### config.mk
export PLATFORM = ihp-sg13g2
export DESIGN_NAME = prio_encoder_seq
export DESIGN_NICKNAME = d
export VERILOG_FILES = /design/src/rtl/prio_encoder_seq.sv
export SDC_FILE = /design/constraint.sdc
export NUM_CORES = 1
export LEC_CHECK = 0
export BUFFER_PORTS_ARGS = -buffer_cell sg13g2_buf_2
export CAP_MARGIN = 20
export CORE_AREA = 20 20 83 86
export DETAILED_ROUTE_END_ITERATION = 8
export DIE_AREA = 0 0 103 106
export PLACE_DENSITY = 0.76
export REMOVE_ABC_BUFFERS = 1
export SLEW_MARGIN = 5
export SYNTH_ARGS = -nofsm -noshare
export SYNTH_HDL_FRONTEND = slang
export SYNTH_SLANG_ARGS = --single-unit
### constraint.sdc
create_clock -name clk -period 1 [get_ports clk]
set_input_delay 0.2 -clock clk [delete_from_list [all_inputs] [get_ports clk]]
set_output_delay 0.2 -clock clk [all_outputs]
set_load 0.02 [all_outputs]
### src/rtl/prio_encoder_seq.sv
// Registered priority / one-hot encoder with valid-ready handshakes and a
// saturating error counter. MODE 0 demands a strict one-hot input; MODE 1
// picks the highest set bit. Empty (and, in MODE 0, multi-hot) inputs flag err.
module prio_encoder_seq #(
  parameter int unsigned N    = 8,
  parameter int unsigned MODE = 0,
  parameter int unsigned CW   = 8,
  localparam int unsigned W   = $clog2(N)
) (
  input  logic          clk,
  input  logic          rst_n,
  input  logic          En,
  input  logic [N-1:0]  in,
  input  logic          in_valid,
  output logic          in_ready,
  output logic [W-1:0]  o,
  output logic          err,
  output logic          out_valid,
  input  logic          out_ready,
  output logic [CW-1:0] err_cnt,
  input  logic          clr_cnt
);

  logic          seen;
  logic          multi;
  logic [W-1:0]  idx;
  logic [W-1:0]  enc_o;
  logic          enc_err;
  logic          accept;
  logic          drain;

  logic          out_valid_q;
  logic [W-1:0]  o_q;
  logic          err_q;
  logic [CW-1:0] err_cnt_q;

  // Scan upward so idx ends on the highest set bit; idx is always < N.
  always_comb begin
    seen  = 1'b0;
    multi = 1'b0;
    idx   = '0;
    for (int i = 0; i < N; i++) begin
      if (in[i]) begin
        multi = multi | seen;
        seen  = 1'b1;
        idx   = W'(i);
      end
    end
  end

  // Select result and error flag according to the encoding mode.
  always_comb begin
    enc_o   = '0;
    enc_err = 1'b1;
    if (MODE == 0) begin
      enc_err = !seen || multi;
      enc_o   = enc_err ? '0 : idx;
    end else begin
      enc_err = !seen;
      enc_o   = idx;
    end
  end

  // Handshake: gated by reset so nothing is accepted while rst_n is low.
  always_comb begin
    in_ready = rst_n & En & (~out_valid_q | out_ready);
    accept   = in_valid & in_ready;
    drain    = out_valid_q & out_ready;
  end

  // Output register: load on accept, otherwise clear valid on drain and hold data.
  always_ff @(posedge clk or negedge rst_n) begin
    if (!rst_n) begin
      out_valid_q <= 1'b0;
      o_q         <= '0;
      err_q       <= 1'b0;
    end else if (accept) begin
      out_valid_q <= 1'b1;
      o_q         <= enc_o;
      err_q       <= enc_err;
    end else if (drain) begin
      out_valid_q <= 1'b0;
    end
  end

  // Saturating error counter; a clear wins over a simultaneous increment.
  always_ff @(posedge clk or negedge rst_n) begin
    if (!rst_n) begin
      err_cnt_q <= '0;
    end else if (clr_cnt) begin
      err_cnt_q <= '0;
    end else if (accept && enc_err && (err_cnt_q != {CW{1'b1}})) begin
      err_cnt_q <= err_cnt_q + CW'(1);
    end
  end

  assign out_valid = out_valid_q;
  assign o         = o_q;
  assign err       = err_q;
  assign err_cnt   = err_cnt_q;

endmodule

## After elaboration in Yosys (flattened, before gate mapping)

Cells that the tools add are included.

- $add $sub $neg: 1
- Equality and inequality tests: 1
- Muxes and demuxes: 27
- Bitwise operators: 12
- Reduce and logical (&&, ||, !) cells: 6

Operator list:

| cell | number |
|---|---|
| $mux W3 | 7 |
| $mux W1 | 18 |
| $mux W8 | 2 |
| $add A8 B1 Y8 const B | 1 |
| $ne A8 B8 Y1 const B | 1 |
| $or A1 B1 Y1 | 7 |
| $and A1 B1 Y1 | 4 |
| $reduce_bool A2 Y1 | 2 |
| $logic_and A1 B1 Y1 | 2 |
| $logic_not A1 Y1 | 1 |
| $logic_or A1 B1 Y1 | 1 |
| $not A1 Y1 | 1 |

- Register bits: 13
- Output and inout bits: 14

## Longest topological paths before layout

Gate-level depths: netlist of run 1.

- Depth in word-level cells: 19
- Mapped depth: 6
- Mapped depth without buffers: 5

## Worst setup path before layout of run 1

OpenSTA, ideal clock, no wires.

- Path kind: input to register
- Start: input port in[6]
- End: register err_cnt_q[2] (netlist: err_cnt[2])
- Data arrival time: 0.929 ns
- Data required time: 0.878 ns
- Slack: -0.050 ns
- Stages: 6
- Buffers on the path: 1
- Path through: nor2_1 > nand4_1 > nand4_1 > buf_8 > nor4_1 > mux2_1

- Word-level cells in the longest chain between the ends: 7

Ends and longest elaborated chain:

| element | line | text |
|---|---|---|
| start, declared | 13 | `input logic [N-1:0] in,` |
| $mux W1 | 43 | `if (in[i]) begin` |
| $or A1 B1 Y1 / $mux W1 (equally long branches) | 44, 43 |  |
| $mux W1 / $logic_not A1 Y1 (equally long branches) | 43, 56 |  |
| $logic_or A1 B1 Y1 (*) | 56 | `enc_err = !seen \|\| multi;` |
| $logic_and A1 B1 Y1 (*) (2 in a row) | 92 | `end else if (accept && enc_err && (err_cnt_q != {CW{1'b1}})) begin` |
| $reduce_bool A2 Y1 (no line) (*) | -- |  |
| end signal, assigned | 93 | `err_cnt_q <= err_cnt_q + CW'(1);` |
| end, declared | 35 | `logic [CW-1:0] err_cnt_q;` |

Mark *: on every way between the ends. The rest lies on a longest branch, timed or not.
A chain may end at the register's enable or synchronous reset.

## Final worst setup path of run 1

- Start: input port in[2]
- End: register err_cnt_q[6] (netlist: err_cnt[6])

- Word-level cells in the longest chain between the ends: 15

Ends and longest elaborated chain:

| element | line | text |
|---|---|---|
| $mux W1 | 43 |  |
| $or A1 B1 Y1 | 44 | `multi = multi \| seen;` |
| $mux W1 | 43 |  |
| $or A1 B1 Y1 | 44 |  |
| $mux W1 | 43 |  |
| $or A1 B1 Y1 | 44 |  |
| $mux W1 | 43 |  |
| $or A1 B1 Y1 | 44 |  |
| $mux W1 | 43 |  |
| $or A1 B1 Y1 | 44 |  |
| $mux W1 | 43 |  |
| $logic_or A1 B1 Y1 (*) | 56 |  |
| $logic_and A1 B1 Y1 (*) (2 in a row) | 92 |  |
| $reduce_bool A2 Y1 (no line) (*) | -- |  |

Marks and branches as above.

==> results.rst, run 1 <==
.. list-table::
   :header-rows: 1

   * - Metric
     - Value
   * - Synthesized area
     - 0.00157 mm^2
   * - Global-route wire length before repair
     - 6.52 mm
   * - Number of antenna violations at the first check in global routing
     - 0
   * - Detail Placement HPWL
     - 2.95 mm
   * - Critical path peak fanout
     - 5
   * - Number of tapcells
     - 0
   * - Clock edge transition at the registers on the reported setup and hold paths
     - 70 ps
   * - Post-synthesis sequential area ratio
     - 40.4%
   * - Number of vias after detailed routing
     - 1014
   * - Via count normalized by instance count
     - 5.66
   * - Number of buffers added by the clock tree synthesis step
     - 3
   * - Overall die height
     - 106 um
   * - Pin slew with the least headroom to its limit
     - 230 ps
   * - GRT overflow
     - 0
   * - Slew Limit Fails
     - 0
   * - Total number of placement rows
     - 16
   * - Number of clock sinks
     - 13
   * - Number of DRC markers after the initial detailed-route iteration
     - 83
   * - Die width
     - 103 um
   * - Mean post-synth cell area
     - 15.4 um^2
   * - Family of cells with the greatest summed delay on the critical path
     - simple AND/OR/NAND/NOR gates
   * - Setup TNS after final layout
     - -1140 ps
   * - Buf+Inv Stages, Crit Path
     - 3
   * - Die Outline Area
     - 0.0109 mm^2
   * - Post-route clock period utilization
     - 115%
   * - H-tree depth reported by CTS
     - 1
   * - Stage delay of the slowest cell on the critical path
     - 230 ps
   * - Final count of negative-setup-slack endpoints
     - 12
   * - Final critical-path setup slack
     - -147 ps
   * - PwrDens
     - 432 mW/mm^2
   * - Ordered list of cells on the worst path
     - buf_16 -> nor4_2 -> nand4_1 -> nand4_1 -> buf_8 -> buf_8 -> nor2_2 -> a221oi_1
   * - Wirelength, routed
     - 3.98 mm
   * - Boundary pin count
     - 28
   * - Final-layout fill cell count
     - 200
   * - Worst Path Required
     - 1020 ps
   * - Area Growth Syn to Fin
     - 52.1%
   * - Minimum clock period after layout
     - 1150 ps
   * - Clock tree from TritonCTS
     - built
   * - Maximum buffer depth of the clock tree
     - 2
   * - Starting Density
     - 41.7%
   * - RSZ-0062 raised after global routing
     - yes
   * - Area of all placed cells without fillers
     - 0.00240 mm^2
   * - Max VDD drop
     - 1.35 mV
   * - Overall fraction of global-route tracks in use
     - 5.31%
   * - Clock latency of the later-clocked register in the worst-skew pair
     - 170 ps
   * - Standard cell core area
     - 0.00377 mm^2
   * - Clock root buffer master
     - sg13g2_buf_2
   * - Setup Crit Path Kind
     - input pin to register
   * - Max-fanout violation count
     - 0
   * - Total number of nets in the final design
     - 194
   * - DR WL/cell
     - 22.2 um
   * - Kind of start point of the critical path
     - input pin
   * - Arrival @ worst endpoint
     - 1170 ps
   * - DRC viols
     - 0
   * - Maximum Capacitance Violations
     - 0
   * - Final Non-Filler Cells
     - 179
   * - Outcome
     - complete, but fails checks
   * - Cell with the largest stage delay on the worst path
     - sg13g2_nor4_2
   * - Quantity of I/O buffers inserted on ports
     - 27
   * - Post-detailed-route count of antenna-violating nets
     - 0
   * - Path type of the worst min-delay path
     - input pin to register
   * - Placer Congestion
     - 0.511
   * - Largest net degree at the start of global routing
     - 9
   * - Max Clock Skew
     - 2.06 ps
   * - Failing checks
     - setup timing
   * - Static Leak
     - 101 nW
   * - Flop-to-flop setup slack
     - -60 ps
   * - Upper clock frequency limit
     - 872 MHz
   * - Yosys warning total
     - 1
   * - Number of hold buffers added after cts
     - 0
   * - Number of global-route vias before repair
     - 1052
   * - Synth Register Bits
     - 13
   * - Instance count of the mapped netlist
     - 102
   * - Worst-case headroom to the max-slew limit
     - 90.8%
   * - Commonest cells after routing, fill and taps aside
     - sg13g2_buf_1 (40), sg13g2_buf_2 (31), sg13g2_dfrbpq_1 (13)
   * - Number of placed instances with taps included
     - 158
   * - Share of cells above drive strength 1
     - 28.5%
   * - Final hold vios
     - 0
   * - First drt pass iteration count
     - 4
   * - Number of distinct standard cells referenced by the synthesized netlist
     - 27
   * - Leading cell type in the layout, fill and taps excluded
     - sg13g2_buf_1
   * - Kind of end point of the critical path
     - register
   * - Antenna fix cells
     - 0
   * - Standard cell area after detailed placement
     - 0.00202 mm^2
## flip-flops by register name, summed over array words and instances, names as in the netlist
signal	flops
err_cnt	8
o	3
err	1
out_valid	1
## Yosys cell counts
library cell	number	area, um^2
sg13g2_nand4_1	8	87.1
sg13g2_nor3_1	3	27.2
sg13g2_a21oi_1	2	18.1
sg13g2_inv_1	10	54.4
sg13g2_a21o_1	4	50.8
sg13g2_mux2_1	7	127
sg13g2_nand2b_1	3	27.2
sg13g2_nand3_1	2	18.1
sg13g2_xor2_1	1	14.5
sg13g2_buf_8	1	23.6
sg13g2_nor4_1	4	43.5
sg13g2_a21oi_2	1	14.5
sg13g2_o21ai_1	3	27.2
sg13g2_and4_2	1	16.3
sg13g2_and3_1	1	12.7
sg13g2_nor4_2	2	43.5
sg13g2_nor2_2	1	10.9
sg13g2_nand2_1	6	43.5
sg13g2_dfrbpq_1	13	637
sg13g2_and4_1	2	29.0
sg13g2_a221oi_1	3	43.5
sg13g2_nor3_2	1	16.3
sg13g2_or4_1	1	14.5
sg13g2_and2_1	2	18.1
sg13g2_buf_1	2	14.5
sg13g2_nor2b_1	6	54.4
sg13g2_nor2_1	12	87.1
## kinds of logic after synthesis
| kind of cell | count (synthesis) | share of synthesized area (%) |
|---|---|---|
| AO/OA/AOI/OAI | 13 | 9.79 |
| XOR/XNOR | 1 | 0.922 |
| buffers and inverters | 13 | 5.88 |
| flip-flops | 13 | 40.4 |
| multiplexers | 7 | 8.06 |
| AND/OR/NAND/NOR | 55 | 34.9 |
## power by group
| part | total (W) | switching, W | internal [W] |
|---|---|---|---|
| combinational | 0.000160 | 0.0000764 | 0.0000831 |
| sequential | 0.000708 | 0.00000315 | 0.000704 |
| clock | 0.000168 | 0.000105 | 0.0000634 |
## routing by layer
layer | track usage [%] | wire [um] | up-vias
Metal3 | 7.34 | 1590 | 39
Metal1 | - | - | 532
Metal5 | 0 | 0 | -
Metal4 | 0.0920 | 257 | 0
Metal2 | 15.0 | 2140 | 443
## worst register-to-register path: stages, from the launching register on
cell,delay (ps)
sg13g2_dfrbpq_1,190
sg13g2_nand2b_1,50
sg13g2_buf_1,90
sg13g2_nand4_1,150
sg13g2_or4_1,240
sg13g2_a221oi_1,180
## path summary, 6_finish.rpt
kind / end / start / cells after the start
max: err_cnt[6] / in[2] / 8
min: err_cnt[7] / clr_cnt / 2
max reg2reg: err_cnt[6] / out_valid / 5
min reg2reg: o[1] / o[1] / 2
max in group asynchronous: err_cnt[4] / rst_n / 4
min in group asynchronous: out_valid / rst_n / 3
## repair_timing
action | in CTS | in global routing
setup endpoints to repair | 11 | 13
setup buffers | 17 | 5
pin swaps | 19 | 16
gates resized for setup | 18 | 6
## stage by stage
stage	util, %	hold slack (ps)	setup slack (ps)	total power (W)
after floorplan	-	253	-189	0.000770
after global placement	53.4	280	-297	0.000839
after detailed placement	53.4	286	-362	0.000846
after CTS	62.4	191	-48.9	0.00103
after global routing	63.5	203	-182	0.00107
final	63.5	196	-147	0.00104
## area by class of cell
type                    count  area [um^2]  area share, %
clock buffers               3         27.2           1.14
inverters                  10         54.4           2.27
flip-flops and latches     13          637           26.6
clock inverters             1         5.44          0.227
repair buffers             76          777           32.4
multi-input cells          76          894           37.3
(Power assumes the default switching activity.)
==> run 2: changes to the inputs <==
==> constraint.sdc (replaced) <==
create_clock -name clk -period 1 [get_ports clk]
set_input_delay 0 -clock clk [delete_from_list [all_inputs] [get_ports clk]]
set_output_delay 0 -clock clk [all_outputs]
set_load 0.02 [all_outputs]
==> run 2 against run 1 <==
  * First-iteration DRC count is 27% lower
  * Count of clock-buffer cells in the layout stayed put
  * Sequential cell count stayed put
  * Critical endpoint is now err_cnt[5]
  * Critical path depth is 3 lower
  * Largest power group unchanged
  * Largest cell class unchanged
  * Total power is 3.1% lower
  * Clock skew hardly changed
  * The flow still finishes with violations (setup timing)
  * Routed wire length is 13% lower
  * Combinational power is 22% lower
  * Worst setup slack better by 72 ps
  * Final area is 12% lower
  * Global-route usage is 0.77 points lower
  * Non-clock buffer count is 14 lower
==> results.rst, run 2 (same netlist as run 1, synthesis figures left out) <==
.. list-table::
   :header-rows: 1

   * - Metric
     - Value
   * - Outcome
     - complete, but fails checks
   * - Failing checks
     - setup timing
   * - Total number of nets in the final design
     - 180
   * - Buf+Inv Stages, Crit Path
     - 0
   * - Number of flip-flops under the largest register name
     - 8
   * - Max-fanout violation count
     - 0
   * - Number of tapcells
     - 0
   * - Via count normalized by instance count
     - 5.76
   * - Final Non-Filler Cells
     - 165
   * - Arrival @ worst endpoint
     - 1150 ps
   * - Overall fraction of global-route tracks in use
     - 4.54%
   * - PwrDens
     - 478 mW/mm^2
   * - Max VDD drop
     - 1.06 mV
   * - H-tree depth reported by CTS
     - 1
   * - Maximum buffer depth of the clock tree
     - 2
   * - Final count of negative-setup-slack endpoints
     - 6
   * - Boundary pin count
     - 28
   * - Ordered list of cells on the worst path
     - nand2b_1 -> and4_2 -> nand3_1 -> nor4_2 -> mux2_1
   * - Final critical-path setup slack
     - -75.1 ps
   * - Commonest cells after routing, fill and taps aside
     - sg13g2_buf_2 (32), sg13g2_buf_1 (32), sg13g2_dfrbpq_1 (13)
   * - Number of placed instances with taps included
     - 154
   * - Antenna fix cells
     - 0
   * - Number of vias after detailed routing
     - 951
   * - Cell with the largest stage delay on the worst path
     - sg13g2_and4_2
   * - Minimum clock period after layout
     - 1080 ps
   * - Final hold vios
     - 0
   * - Cell count of the worst reg-to-reg path
     - 5
   * - Worst Path Required
     - 1070 ps
   * - Path type of the worst min-delay path
     - input pin to async pin
   * - FF/Latch Area
     - 637 um^2
   * - Maximum Capacitance Violations
     - 0
   * - Stage delay of the slowest cell on the critical path
     - 210 ps
   * - Starting Density
     - 41.7%
   * - First drt pass iteration count
     - 4
   * - Area Growth Syn to Fin
     - 33.4%
   * - Clock tree from TritonCTS
     - built
   * - Placer Congestion
     - 0.512
   * - Kind of end point of the critical path
     - register
   * - Total number of placement rows
     - 16
   * - Standard cell core area
     - 0.00377 mm^2
   * - Worst-case headroom to the max-slew limit
     - 83.1%
   * - Detail Placement HPWL
     - 2.81 mm
   * - Final-layout fill cell count
     - 224
   * - Static Leak
     - 114 nW
   * - Family of cells with the greatest summed delay on the critical path
     - simple AND/OR/NAND/NOR gates
   * - Setup Crit Path Kind
     - register to register
   * - Die width
     - 103 um
   * - GRT overflow
     - 0
   * - Multi-input combinational cell area
     - 858 um^2
   * - DRC viols
     - 0
   * - Post-detailed-route count of antenna-violating nets
     - 0
   * - Max Clock Skew
     - 2.24 ps
   * - Clock root buffer master
     - sg13g2_buf_2
   * - Clock edge transition at the registers on the reported setup and hold paths
     - 70 ps
   * - Cell count along the critical path
     - 5
   * - Largest net degree at the start of global routing
     - 9
   * - RSZ-0062 raised after global routing
     - yes
   * - Upper clock frequency limit
     - 930 MHz
   * - Slew Limit Fails
     - 0
   * - Number of clock sinks
     - 13
   * - Number of hold buffers added after cts
     - 0
   * - Global-route wire length before repair
     - 5.44 mm
   * - DR WL/cell
     - 21.1 um
   * - Number of DRC markers after the initial detailed-route iteration
     - 61
   * - Wirelength, routed
     - 3.48 mm
   * - Post-route clock period utilization
     - 108%
   * - Critical path peak fanout
     - 4
   * - Number of antenna violations at the first check in global routing
     - 0
   * - Post-route total power
     - 0.00100 W
   * - Overall die height
     - 106 um
   * - Number of buffers added by the clock tree synthesis step
     - 3
   * - Pin slew with the least headroom to its limit
     - 424 ps
   * - Share of cells above drive strength 1
     - 25.5%
   * - Quantity of I/O buffers inserted on ports
     - 27
   * - Clock latency of the later-clocked register in the worst-skew pair
     - 170 ps
   * - Die Outline Area
     - 0.0109 mm^2
   * - Number of global-route vias before repair
     - 932
   * - Kind of start point of the critical path
     - register
[run 2: area by class of cell]
class                   count  share of cell area [%]
flip-flops and latches     13                    30.3
multi-input cells          76                    40.8
clock buffers               3                    1.30
clock inverters             1                   0.259
repair buffers             62                    24.7
inverters                  10                    2.59
[run 2: worst paths after layout]
check | slack [ps] | from | end
worst max-delay path | -80 | out_valid | err_cnt[5]
worst min-delay path | 50 | rst_n | o[2]
worst max register to register | -80 | out_valid | err_cnt[5]
worst min register to register | 300 | o[1] | o[1]
max in group asynchronous | 550 | rst_n | err_cnt[5]
min in group clk | 100 | clr_cnt | err_cnt[0]
[run 2: timing repair]
item,in CTS,in global routing
setup endpoints to repair,10,11
pin swaps,6,4
setup buffers,7,0
gates resized for setup,1,6
[run 2: report_power, final]
group	switching, W	total, W	internal, W
logic	0.0000686	0.000125	0.0000567
registers	0.00000306	0.000707	0.000704
clock network	0.000107	0.000171	0.0000634
[run 2: layer usage]
metal / vias up / share of wire (%) / global-route usage [%] / wire, um
Metal5: - / 0 / 0 / 0
Metal4: 0 / 4.4 / 0 / 153
Metal3: 31 / 43 / 6.81 / 1510
Metal2: 416 / 52 / 12.1 / 1820
Metal1: 504 / - / - / -
[run 2: stage by stage]
step	setup WS (ps)	util (%)	instance area, um^2	hold slack, ps	setup TNS (ps)
2_1_floorplan	-96.4	-	1540	52.7	-267
3_3_place_gp	-110	52.6	1980	218	-613
3_5_place_dp	-165	52.6	1980	227	-981
4_1_cts	-45.1	54.9	2070	35.3	-128
5_1_grt	-150	55.7	2100	25.7	-870
6_report	-75.1	55.7	2100	46.5	-218
